### src/rtl/i2c_pkg.sv
// Shared types and constants for the I2C master controller.
package i2c_pkg;

  typedef enum logic [3:0] {
    IDLE,
    START,
    ADDR,
    ADDR_ACK,
    WDATA,
    WACK,
    RDATA,
    RACK,
    STOP
  } i2c_state_t;

  localparam logic [1:0] Q0 = 2'd0;
  localparam logic [1:0] Q1 = 2'd1;
  localparam logic [1:0] Q2 = 2'd2;
  localparam logic [1:0] Q3 = 2'd3;

  localparam logic I2C_WRITE = 1'b0;
  localparam logic I2C_READ  = 1'b1;

endpackage

### src/rtl/i2c_qtr_tick.sv
// SCL quarter-period divider: DIV cycles per quarter, four quarters per bit.
// While stall is high the divider freezes in place (used for clock stretching).
module i2c_qtr_tick
  import i2c_pkg::*;
#(
  parameter int DIV = 125
) (
  input  logic       system_clock,
  input  logic       reset_n,
  input  logic       run,
  input  logic       stall,
  output logic       tick,
  output logic       qstart,
  output logic [1:0] phase
);

  localparam int QW = $clog2(DIV);
  localparam logic [QW-1:0] LAST = QW'(DIV - 1);

  logic [QW-1:0] cnt;

  assign qstart = (cnt == '0);
  assign tick   = run && !stall && (cnt == LAST);

  // Parked at q0/count 0 while idle so a new command starts on a clean bit boundary.
  always_ff @(posedge system_clock or negedge reset_n) begin
    if (!reset_n) begin
      cnt   <= '0;
      phase <= Q0;
    end else if (!run) begin
      cnt   <= '0;
      phase <= Q0;
    end else if (!stall) begin
      if (cnt == LAST) begin
        cnt   <= '0;
        phase <= phase + 2'd1;
      end else begin
        cnt <= cnt + 1'b1;
      end
    end
  end

endmodule

### src/rtl/i2c_master_ctrl.sv
// Byte-level I2C master: START, address, data bytes with ACK/NACK, STOP.
// Define I2C_CLK_STRETCH_EN to honour slave clock stretching on scl_i.
module i2c_master_ctrl
  import i2c_pkg::*;
#(
  parameter int DIV = 125
) (
  input  logic       system_clock,
  input  logic       reset_n,
  input  logic       cmd_valid,
  output logic       cmd_ready,
  input  logic [6:0] cmd_addr,
  input  logic       cmd_rw,
  input  logic [3:0] cmd_len,
  input  logic [7:0] wr_data,
  output logic       wr_ready,
  output logic [7:0] rd_data,
  output logic       rd_valid,
  output logic       busy,
  output logic       done,
  output logic       nack,
  output logic       scl_o,
  output logic       sda_o,
  input  logic       scl_i,
  input  logic       sda_i
);

  i2c_state_t state, state_next;

  logic       tick;
  logic       qstart;
  logic [1:0] phase;
  logic       stall;
  logic       bit_end;
  logic       sample;
  logic       scl_bit;
  logic       accept;

  logic       rw;
  logic [3:0] byte_cnt;
  logic [2:0] bit_cnt;
  logic [7:0] shift;
  logic       ack_bit;

`ifdef I2C_CLK_STRETCH_EN
  assign stall = (state != IDLE) && (phase == Q2) && qstart && !scl_i;
`else
  logic unused_scl_i;
  assign unused_scl_i = scl_i;
  assign stall        = 1'b0;
`endif

  i2c_qtr_tick #(.DIV(DIV)) u_tick (
    .system_clock(system_clock),
    .reset_n     (reset_n),
    .run         (state != IDLE),
    .stall       (stall),
    .tick        (tick),
    .qstart      (qstart),
    .phase       (phase)
  );

  assign bit_end   = tick && (phase == Q3);
  assign sample    = (state != IDLE) && (phase == Q3) && qstart;
  assign scl_bit   = (phase == Q2) || (phase == Q3);
  assign cmd_ready = (state == IDLE);
  assign busy      = (state != IDLE);
  assign accept    = cmd_valid && cmd_ready;
  assign wr_ready  = (state == WDATA) && (phase == Q0) && qstart && (bit_cnt == 3'd7);

  always_ff @(posedge system_clock or negedge reset_n) begin
    if (!reset_n) state <= IDLE;
    else          state <= state_next;
  end

  always_comb begin
    state_next = state;
    scl_o      = 1'b1;
    sda_o      = 1'b1;
    case (state)
      IDLE: if (cmd_valid) state_next = START;
      START: begin
        sda_o = (phase == Q0) || (phase == Q1);
        if (bit_end) state_next = ADDR;
      end
      ADDR: begin
        scl_o = scl_bit;
        sda_o = shift[bit_cnt];
        if (bit_end && bit_cnt == 3'd0) state_next = ADDR_ACK;
      end
      ADDR_ACK: begin
        scl_o = scl_bit;
        if (bit_end) begin
          if (ack_bit || byte_cnt == 4'd0) state_next = STOP;
          else if (rw == I2C_READ)         state_next = RDATA;
          else                             state_next = WDATA;
        end
      end
      WDATA: begin
        scl_o = scl_bit;
        // The new byte is still on wr_data during its consume cycle.
        sda_o = wr_ready ? wr_data[7] : shift[bit_cnt];
        if (bit_end && bit_cnt == 3'd0) state_next = WACK;
      end
      WACK: begin
        scl_o = scl_bit;
        if (bit_end) state_next = (ack_bit || byte_cnt == 4'd1) ? STOP : WDATA;
      end
      RDATA: begin
        scl_o = scl_bit;
        if (bit_end && bit_cnt == 3'd0) state_next = RACK;
      end
      RACK: begin
        scl_o = scl_bit;
        sda_o = (byte_cnt == 4'd1);
        if (bit_end) state_next = (byte_cnt == 4'd1) ? STOP : RDATA;
      end
      STOP: begin
        scl_o = (phase != Q0);
        sda_o = (phase == Q3);
        if (bit_end) state_next = IDLE;
      end
      default: state_next = IDLE;
    endcase
  end

  // bit_cnt wraps 0 -> 7 at each byte end, so it is already 7 for the next byte.
  always_ff @(posedge system_clock or negedge reset_n) begin
    if (!reset_n) begin
      rw       <= I2C_WRITE;
      byte_cnt <= '0;
      bit_cnt  <= '0;
      shift    <= '0;
      ack_bit  <= 1'b1;
      nack     <= 1'b0;
      done     <= 1'b0;
      rd_valid <= 1'b0;
      rd_data  <= '0;
    end else begin
      done     <= 1'b0;
      rd_valid <= 1'b0;
      if (accept) begin
        rw       <= cmd_rw;
        byte_cnt <= cmd_len;
        shift    <= {cmd_addr, cmd_rw};
        bit_cnt  <= 3'd7;
        nack     <= 1'b0;
      end
      if (sample) ack_bit <= sda_i;
      if (wr_ready) shift <= wr_data;
      if (state == RDATA && sample) begin
        shift <= {shift[6:0], sda_i};
        if (bit_cnt == 3'd0) begin
          rd_valid <= 1'b1;
          rd_data  <= {shift[6:0], sda_i};
        end
      end
      if (bit_end) begin
        case (state)
          ADDR, WDATA, RDATA: bit_cnt <= bit_cnt - 3'd1;
          ADDR_ACK: if (ack_bit) nack <= 1'b1;
          WACK: begin
            if (ack_bit) nack     <= 1'b1;
            else         byte_cnt <= byte_cnt - 4'd1;
          end
          RACK: byte_cnt <= byte_cnt - 4'd1;
          STOP: done <= 1'b1;
          default: ;
        endcase
      end
    end
  end

endmodule

### config.mk
export PLATFORM = asap7
export DESIGN_NAME = i2c_master_ctrl
export DESIGN_NICKNAME = d
export VERILOG_FILES = /design/src/rtl/i2c_pkg.sv /design/src/rtl/i2c_qtr_tick.sv /design/src/rtl/i2c_master_ctrl.sv
export SDC_FILE = /design/constraint.sdc
export NUM_CORES = 1
export LEC_CHECK = 0
export BUFFER_PORTS_ARGS = -buffer_cell BUFx2_ASAP7_75t_R
export CORE_MARGIN = 2
export CORE_UTILIZATION = 32
export CORNER = BC
export CTS_CLUSTER_DIAMETER = 30
export DETAILED_ROUTE_END_ITERATION = 8
export PLACE_DENSITY = 0.49
export REMOVE_ABC_BUFFERS = 1
export SETUP_SLACK_MARGIN = 15.0
export SKIP_LAST_GASP = 1
export SYNTH_ARGS = -nofsm -noshare
export SYNTH_HDL_FRONTEND = slang
export SYNTH_HIERARCHICAL = 1
export SYNTH_MINIMUM_KEEP_SIZE = 0
export SYNTH_SLANG_ARGS = --single-unit
### constraint.sdc
# times in ps, capacitances in fF
create_clock -name system_clock -period 550 [get_ports system_clock]
set_clock_uncertainty 10 [all_clocks]
set_input_delay 55 -clock system_clock [delete_from_list [all_inputs] [get_ports system_clock]]
set_output_delay 55 -clock system_clock [all_outputs]
set_load 1 [all_outputs]
==> results.yml, run 1 <==
outcome:
  status: "complete, no violations"
sta:
  max-slew-margin-rel_pct: 55.3
  tightest_slew_ps: 143
  tns_ps: 0
  period_share_pct: 60.1
  setup_viol: 0
  fmax_mhz: 3030
  final_hold_viol_count: 0
  slew_violations: 0
  fin_crit_ps: 331
  rsz0062_at_grt: "no"
grt:
  grt_overflow_total: 0
  grt-busiest-layer: "M2"
  grt_pass1_vias: 2566
  grt_max_degree: 42
  globalRouteTotalUtil_pct: 4.54
  grt_pass1_wl_um: 1360
  grt_use_m3_pct: 8.16
  use_m4_pct: 1.50
  m2_usage_pct: 11.4
logic_synthesis:
  synth_cells: 282
  synth_cell_types: 47
  synth_top_area_share_pct: 40.1
  synth_area_per_cell_sq_um: 0.138
  ys_ff_latch: 41
  synth_top_area_cell: "DFFASRHQNx1"
  synth_area_leaders: "DFFASRHQNx1, AO21x1, INVx1"
  synth_seq_area_share_pct: 40.1
  async_reset_ff_share_pct: 100
  yosysWarnings: 33
  syn-cell-area_sq_um: 38.8
  synthFlopType: "DFFASRHQNx1"
pwr:
  internal-power_mw: 0.284
  pwr-share-seq_pct: 35.5
  powerDensity_mw_per_mm2: 10700
  sw_frac_of_total_pct: 40.5
  p_leak_nw: 23.4
  pwr-share-comb_pct: 49.9
  p_clk_share_pct: 14.6
  p_switching_mw: 0.193
  peakVddDrop_v: 0.00272
detailed_routing:
  num_vias: 2907
  drtPass1Iterations: 4
  ant_nets: 0
  viasPerCell: 6.70
  drcViolationCount: 0
  routed_wl_um: 861
  wl_per_cell_um: 1.98
  drt_iter0_drc: 83
critical_path:
  setup.worst_path.class: "register to output port"
  crit_arrival_ps: 266
  start_kind: "register"
  required_ps: 485
  cp-end-kind: "output port"
  critPathMaxFanout: 6
floorplan:
  die_w_um: 15.0
  io_pins: 41
  die_h_um: 15.0
  dieArea_sq_um: 225
  rows: 40
  floorplan.initialDensity_pct: 32.9
  core-area_sq_um: 118
finish:
  n_antenna_cell: 0
  seqCellArea_sq_um: 15.5
  fin_nets: 380
  multi_input_area_sq_um: 19.5
  finalNonFillerCells: 434
  fill_cells: 609
  syn2layout_area_growth_pct: 15.5
  drive_above_1_share_pct: 32.8
min_path:
  hp-class: "input pin to register"
cts:
  htreeDepth: 2
  cts_sinks: 41
  cts_buffers: 5
  ctsResizeCount: 0
  insertion_delay_ps: 42
  cts_setup_buffers: 0
  cts.path.max_buffers: 2
  cts_tree: "done"
  root_buffer: "BUFx4"
  clk_pin_slew_ps: 18
  postCtsHoldBufs: 0
placed_design:
  portBuffers: 39
  dp.cells: 428
  hpwl_um: 623
  routabilityCongestion: 0.540
run:
  drv_cap: 0
## final cells by class
| cell class | count | area share (%) |
|---|---|---|
| timing repair buffer | 39 | 6.34 |
| tie | 46 | 4.49 |
| tap | 80 | 5.20 |
| sequential | 41 | 34.7 |
| multi-input combinational | 180 | 43.5 |
| clock buffer | 6 | 1.66 |
| inverter | 42 | 4.16 |
## per-stage QoR
| step | total power, mW | hold slack (ps) | area (sq um) | utilization [%] | setup slack [ps] |
|---|---|---|---|---|---|
| 2_1_floorplan | 0.369 | 19.2 | 38.9 | - | 277 |
| 3_3_place_gp | 0.411 | 36.1 | 44.1 | 37.4 | 257 |
| 3_5_place_dp | 0.410 | 36.4 | 44.1 | 37.4 | 256 |
| 4_1_cts | 0.481 | 15.4 | 44.8 | 38.0 | 217 |
| 5_1_grt | 0.498 | 14.6 | 44.8 | 38.0 | 211 |
| 6_report | 0.477 | 16.2 | 44.8 | 38.0 | 219 |
## synth_stat cells (2+ instances only)
| master | n |
|---|---|
| OA33x2 | 2 |
| OAI21x1 | 9 |
| AO221x1 | 5 |
| DFFASRHQNx1 | 41 |
| AO21x1 | 25 |
| INVx1 | 40 |
| BUFx2 | 4 |
| AO222x2 | 5 |
| NAND2x2 | 2 |
| OA21x2 | 15 |
| AND3x1 | 19 |
| XOR2x2 | 2 |
| NOR2x1 | 10 |
| TIEHIx1 | 2 |
| AND2x2 | 10 |
| OR3x1 | 8 |
| BUFx4f | 2 |
| OR3x2 | 2 |
| INVx2 | 2 |
| AOI21x1 | 2 |
| AO21x2 | 3 |
| NAND2x1 | 14 |
| BUFx3 | 5 |
| AND2x4 | 4 |
| AND4x1 | 4 |
| BUFx6f | 3 |
| AO32x1 | 7 |
| OR4x1 | 2 |
| AND4x2 | 4 |
| OR4x2 | 2 |
| OA211x2 | 11 |
## logic make-up after synthesis
logic type | count (synthesis) | share of synthesized area [%]
DFF | 41 | 40.1
xor gates and xnor gates | 4 | 1.69
other | 3 | 0.338
AOI/OAI and AO/OA | 88 | 25.7
buffers and inverters | 58 | 9.39
and+or+nand+nor | 88 | 22.8
## worst paths after layout
| kind | end | startpoint | slack [ps] | depth (start not counted) |
|---|---|---|---|---|
| min in group asynchronous | byte_cnt[2]$_DFF_PN0_ | reset_n | 27 | 1 |
| hold reg to reg | nack$_DFF_PN0_ | nack$_DFF_PN0_ | 37 | 2 |
| setup reg to reg | bit_cnt[1]$_DFF_PN0_ | state[2]$_DFFE_PN0P_ | 253 | 9 |
| max in group asynchronous | ack_bit$_DFFE_PN1P_ | reset_n | 450 | 1 |
| hold / removal | rw$_DFFE_PN0P_ | cmd_rw | 16 | 2 |
| setup / recovery | sda_o | u_tick/cnt[4]$_DFFE_PN0P_ | 219 | 8 |
## routing by layer
layer	share of wire [%]	routed length, um	up-vias
M1	-	-	1091
M2	45	384	1660
M3	46	392	135
M4	6.9	59	21
M5	2.8	24	0
M6	0	0	0
M7	0	0	-
## worst max-delay path: stages, from the launching register on
cell and delay (ps):
DFFASRHQNx1 58, AND4x1 26, AND4x1 29, INVx1 11, OR4x1 24, OR3x1 20, AO32x1 23, AO21x2 17
BUFx2 14
## layout by cell type (no fill, tap or decap), types with 4 or more instances in the layout
master / synthesis / routed
AND2x2: 10 / 10
AO21x1: 25 / 25
TIEHIx1: 2 / 41
AND4x2: 4 / 4
TIELOx1: 1 / 5
OA211x2: 11 / 11
BUFx2: 4 / 39
BUFx4: 0 / 5
AND4x1: 4 / 4
AND2x4: 4 / 4
AO221x1: 5 / 5
OAI21x1: 9 / 9
NOR2x1: 10 / 10
AND3x1: 19 / 19
OR3x1: 8 / 8
AO32x1: 7 / 7
DFFASRHQNx1: 41 / 41
AO222x2: 5 / 5
NAND2x1: 14 / 14
OA21x2: 15 / 15
INVx1: 40 / 40
## power by group through the flow
stage | clock network [mW] | logic (mW) | registers (mW)
after detailed placement | 0 | 0.238 | 0.172
after global routing | 0.0746 | 0.251 | 0.172
after floorplan | 0 | 0.204 | 0.165
after global placement | 0 | 0.239 | 0.172
after CTS | 0.0716 | 0.240 | 0.169
final | 0.0698 | 0.238 | 0.169
## sequential cells by signal, indices dropped and copies added (netlist names), 2 cells and up
signal and count:
bit_cnt 3, rd_data 8, byte_cnt 4, u_tick/cnt 7, u_tick/phase 2, shift 8
state 4
No activity file was read; power rests on OpenSTA's default activity.
==> run 2: changes to the inputs <==
==> constraint.sdc (replaced) <==
# times in ps, capacitances in fF
create_clock -name system_clock -period 340 [get_ports system_clock]
set_clock_uncertainty 10 [all_clocks]
set_input_delay 34 -clock system_clock [delete_from_list [all_inputs] [get_ports system_clock]]
set_output_delay 34 -clock system_clock [all_outputs]
set_load 1 [all_outputs]
==> results.yml, run 2 (synthesis gave the netlist of run 1 again) <==
critical_path:
  start_kind: "register"
  cpMostUsedCell: "AND4x1"
  critPathSlowestCell: "DFFASRHQNx1"
  critPathMaxFanout: 6
  critPathMaxStageDelay_ps: 57
  cp-end-kind: "output port"
  setup.worst_path.class: "register to output port"
  crit_arrival_ps: 266
  required_ps: 296
  crit_chain: "AND4x1 > AND4x1 > INVx1 > OR4x1 > OR3x1 > AO32x1 > AO21x2 > BUFx2"
detailed_routing:
  dr_wl_m4_um: 47
  drt-m2-wl_um: 387
  viasPerCell: 6.57
  ant_nets: 0
  wl_m3_um: 394
  routed_wl_um: 854
  drt_iter0_drc: 63
  num_vias: 2916
  wl_per_cell_um: 1.92
  drtPass1Iterations: 3
  drcViolationCount: 0
finish:
  n_antenna_cell: 0
  mostFrequentLayoutCells: "BUFx2, DFFASRHQNx1, TIEHIx1, INVx1, AO21x1"
  drive_above_1_share_pct: 34.6
  syn2layout_area_growth_pct: 17.4
  final_common_cell: "BUFx2"
  finalNonFillerCells: 444
  fin_nets: 388
  reg.largest.list: "rd_data x8, shift x8, u_tick/cnt x7"
grt:
  globalRouteTotalUtil_pct: 4.48
  grt_pass1_vias: 2583
  grt_pass1_wl_um: 1330
  grt_max_degree: 42
  grt_overflow_total: 0
cts:
  cts_tree: "done"
  clk_pin_slew_ps: 19
  cts.path.max_buffers: 2
  htreeDepth: 2
  cts_sinks: 41
  insertion_delay_ps: 43
  root_buffer: "BUFx4"
  ctsResizeCount: 0
  cts_buffers: 5
sta:
  rsz0062_at_grt: "no"
  tightest_slew_ps: 150
  setup_viol: 0
  tns_ps: 0
  final_hold_viol_count: 0
  setup_ws_ps: 30.3
  max-slew-margin-rel_pct: 53.0
  period_share_pct: 91.1
  slew_violations: 0
  fin_crit_ps: 310
  fmax_mhz: 3230
  timing.hold.ws_ps: 2.30
run:
  drv_cap: 0
placed_design:
  routabilityCongestion: 0.547
  hpwl_um: 632
  portBuffers: 39
  place_ws_ps: 75.8
  dp.cells: 432
floorplan:
  rows: 40
  die_w_um: 15.0
  floorplan.initialDensity_pct: 32.9
  die_h_um: 15.0
  dieArea_sq_um: 225
  io_pins: 41
  core-area_sq_um: 118
min_path:
  hp-class: "input pin to asynchronous set/reset pin"
pwr:
  p_leak_nw: 24.1
  powerDensity_mw_per_mm2: 17200
  peakVddDrop_v: 0.00373
  finalPower_mw: 0.782
outcome:
  status: "complete, no violations"
## run 2: cell count changes in the layout (fill, tap and decap cells not counted)
cell | previous run | this run
BUFx2 | 39 | 44
BUFx8 | 0 | 1
INVx3 | 0 | 1
BUFx12 | 1 | 0
BUFx3 | 0 | 4
## run 2: area by class of cell
type / instances / area [sq um]
clock buffers: 7 / 0.758
clock inverters: 1 / 0.0729
fillers: 632 / 72.3
inverters: 42 / 1.87
multi-input cells: 180 / 19.5
flip-flops and latches: 41 / 15.5
well taps: 80 / 2.33
tie cells: 46 / 2.01
repair buffers: 47 / 3.48
## run 2: repair_timing
action | in CTS | in global routing
setup buffers | 0 | 0
hold buffers | 4 | 0
endpoints found under the hold margin | 4 | 0
## run 2: routing by layer
metal | global-route usage (%) | share of wire, % | vias up
M1 | - | - | 1109
M2 | 10.6 | 45 | 1690
M3 | 8.40 | 46 | 97
M4 | 1.53 | 5.5 | 20
M5 | 1.37 | 2.9 | 0
M6 | 0 | 0 | 0
M7 | 0 | 0 | -
## run 2: through the flow
step | util [%] | area [sq um]
after floorplan | - | 38.9
after global placement | 37.7 | 44.4
after detailed placement | 37.7 | 44.4
after CTS | 38.7 | 45.5
after global routing | 38.7 | 45.5
final | 38.7 | 45.5
## run 2: power by group
group / leakage [nW] / total [mW] / internal (mW) / switching (mW)
Clock: 0.625 / 0.116 / 0.0538 / 0.0617
Sequential: 4.44 / 0.271 / 0.202 / 0.0687
Combinational: 19.0 / 0.396 / 0.207 / 0.189
## run 2: worst paths after layout
path | endpoint | cells after the start | slack (ps) | startpoint
worst max-delay path | sda_o | 8 | 30 | u_tick/cnt[4]$_DFFE_PN0P_
worst min-delay path | byte_cnt[2]$_DFF_PN0_ | 1 | 2 | reset_n
worst max register to register | bit_cnt[1]$_DFF_PN0_ | 9 | 72 | state[1]$_DFFE_PN0P_
worst min register to register | nack$_DFF_PN0_ | 2 | 37 | nack$_DFF_PN0_
max in group asynchronous | ack_bit$_DFFE_PN1P_ | 1 | 263 | reset_n
min in group system_clock | byte_cnt[3]$_DFF_PN0_ | 3 | 4 | cmd_len[3]
## run 2: critical path: cells and delay by family (launching register included)
family	cells	cell delay [ps]
AOI/OAI and AO/OA	2	40
DFF	1	57
and+or+nand+nor	4	99
buffers and inverters	2	25
==> run 3: changes to the inputs <==
--- a/config.mk
+++ b/config.mk
@@ -7,11 +7,11 @@
 export LEC_CHECK = 0
 export BUFFER_PORTS_ARGS = -buffer_cell BUFx2_ASAP7_75t_R
 export CORE_MARGIN = 2
-export CORE_UTILIZATION = 32
+export CORE_UTILIZATION = 50
 export CORNER = BC
 export CTS_CLUSTER_DIAMETER = 30
 export DETAILED_ROUTE_END_ITERATION = 8
-export PLACE_DENSITY = 0.49
+export PLACE_DENSITY = 0.7
 export REMOVE_ABC_BUFFERS = 1
 export SETUP_SLACK_MARGIN = 15.0
 export SKIP_LAST_GASP = 1
==> constraint.sdc (replaced) <==
# times in ps, capacitances in fF
create_clock -name system_clock -period 330 [get_ports system_clock]
set_clock_uncertainty 10 [all_clocks]
set_input_delay 33 -clock system_clock [delete_from_list [all_inputs] [get_ports system_clock]]
set_output_delay 33 -clock system_clock [all_outputs]
set_load 1 [all_outputs]
==> results.yml, run 3 (synthesis gave the netlist of run 1 again) <==
outcome:
  status: "complete, no violations"
critical_path:
  critPathMaxFanout: 6
  r2r-end: "shift[0]$_DFFE_PN0P_"
  cpMostUsedCell: "AND4x1"
  required_ps: 287
  setup.worst_path.class: "register to output port"
  crit_chain: "AND4x1 > AND4x1 > INVx1 > OR4x1 > OR3x1 > AO32x1 > AO21x2 > BUFx2"
  start_kind: "register"
  startpoint: "u_tick/cnt[4]$_DFFE_PN0P_"
  worst_path_dominant_cell_family: "simple AND/OR/NAND/NOR gates"
  cp-end-kind: "output port"
  r2r-start: "u_tick/cnt[4]$_DFFE_PN0P_"
  worstSetupEndpoint: "sda_o"
  reg2reg_slack_ps: 58
  path_buf_inv: 2
  crit_arrival_ps: 265
  critPathSlowestCell: "DFFASRHQNx1"
  critPathMaxStageDelay_ps: 60
  r2r_cells: 7
  cp.depth: 8
finish:
  drive_above_1_share_pct: 35.0
  finalNonFillerCells: 430
  final_common_cell: "BUFx2"
  reg.largest.list: "rd_data x8, shift x8, u_tick/cnt x7"
  fin_nets: 390
  n_antenna_cell: 0
  mostFrequentLayoutCells: "BUFx2, DFFASRHQNx1, TIEHIx1, INVx1, AO21x1"
  fill_cells: 436
  finalInstanceArea_sq_um: 45.3
  seqCellArea_sq_um: 15.5
  final_core_util_pct: 59.9
  syn2layout_area_growth_pct: 16.8
  multi_input_area_sq_um: 19.5
placed_design:
  portBuffers: 39
  dpl_cell_area_sq_um: 44.1
  hpwl_um: 594
  routabilityCongestion: 0.557
  dp.cells: 418
pwr:
  peakVddDrop_v: 0.00397
  pwr-share-comb_pct: 52.5
  p_leak_nw: 24.3
  powerDensity_mw_per_mm2: 18000
  pwr-share-seq_pct: 32.3
  sw_frac_of_total_pct: 40.8
  internal-power_mw: 0.482
  p_switching_mw: 0.333
  p_clk_share_pct: 15.2
cts:
  insertion_delay_ps: 41
  cts_buffers: 5
  clk_pin_slew_ps: 31
  htreeDepth: 2
  cts.path.max_buffers: 2
  cts_sinks: 41
  cts_setup_buffers: 0
  root_buffer: "BUFx2"
  cts_tree: "done"
detailed_routing:
  viasPerCell: 6.91
  num_vias: 2971
  drcViolationCount: 0
  wl_per_cell_um: 1.83
  drt_iter0_drc: 152
  ant_nets: 0
  routed_wl_um: 789
  drtPass1Iterations: 4
sta:
  tns_ps: 0
  tightest_slew_ps: 137
  final_hold_viol_count: 0
  fin_crit_ps: 308
  max-slew-margin-rel_pct: 57.2
  timing.hold.ws_ps: 1.73
  setup_viol: 0
  fmax_mhz: 3250
  slew_violations: 0
  period_share_pct: 93.3
  rsz0062_at_grt: "no"
floorplan:
  core-area_sq_um: 75.6
  die_h_um: 12.8
  floorplan.initialDensity_pct: 51.3
  rows: 32
  io_pins: 41
  dieArea_sq_um: 164
  die_w_um: 12.8
grt:
  grt_pass1_wl_um: 1280
  grt_overflow_total: 0
  grt_max_degree: 42
  globalRouteTotalUtil_pct: 5.79
  grt_pass1_vias: 2738
min_path:
  hp-class: "input pin to asynchronous set/reset pin"
run:
  drv_cap: 0
==> run 3: power by group through the flow <==
stage	logic (mW)	clock network, mW	registers (mW)
final	0.428	0.124	0.263
after global routing	0.446	0.130	0.267
after CTS	0.427	0.125	0.263
after detailed placement	0.424	0	0.268
after global placement	0.421	0	0.267
after floorplan	0.339	0	0.276
==> run 3: cell type report <==
class                      count  area share [%]
clock buffer                   7            1.71
clock inverter                 1           0.225
inverter                      42            4.12
multi-input combinational    180            43.0
sequential                    41            34.3
tap                           64            4.12
tie                           46            4.44
timing repair buffer          49            8.08
==> run 3: stage by stage <==
step	setup WS, ps	total power [mW]
global route	16.4	0.843
floorplan	56.7	0.615
finish	22.2	0.815
detailed placement	68.1	0.692
global placement	68.0	0.688
CTS	23.2	0.815
==> run 3: routing by layer <==
layer	GRT usage [%]	up-vias	wire length (um)
M7	0	-	0
M6	0	0	0
M5	1.83	0	29
M4	1.55	28	68
M3	11.3	178	381
M2	13.5	1653	310
M1	-	1112	-
==> run 3: worst min-delay path by stage <==
stage / startpoint / to / slack [ps]
after detailed placement: nack$_DFF_PN0_ / nack$_DFF_PN0_ / 36
final: reset_n / rd_data[5]$_DFFE_PN0P_ / 2
after global routing: cmd_len[3] / byte_cnt[3]$_DFF_PN0_ / 3
after CTS: cmd_len[1] / byte_cnt[1]$_DFF_PN0_ / 3
after global placement: nack$_DFF_PN0_ / nack$_DFF_PN0_ / 36
after floorplan: reset_n / ack_bit$_DFFE_PN1P_ / -3
==> run 3: what timing repair did <==
action	in CTS	in global routing
hold buffers	4	0
endpoints found under the hold margin	4	0
resized for setup	0	0
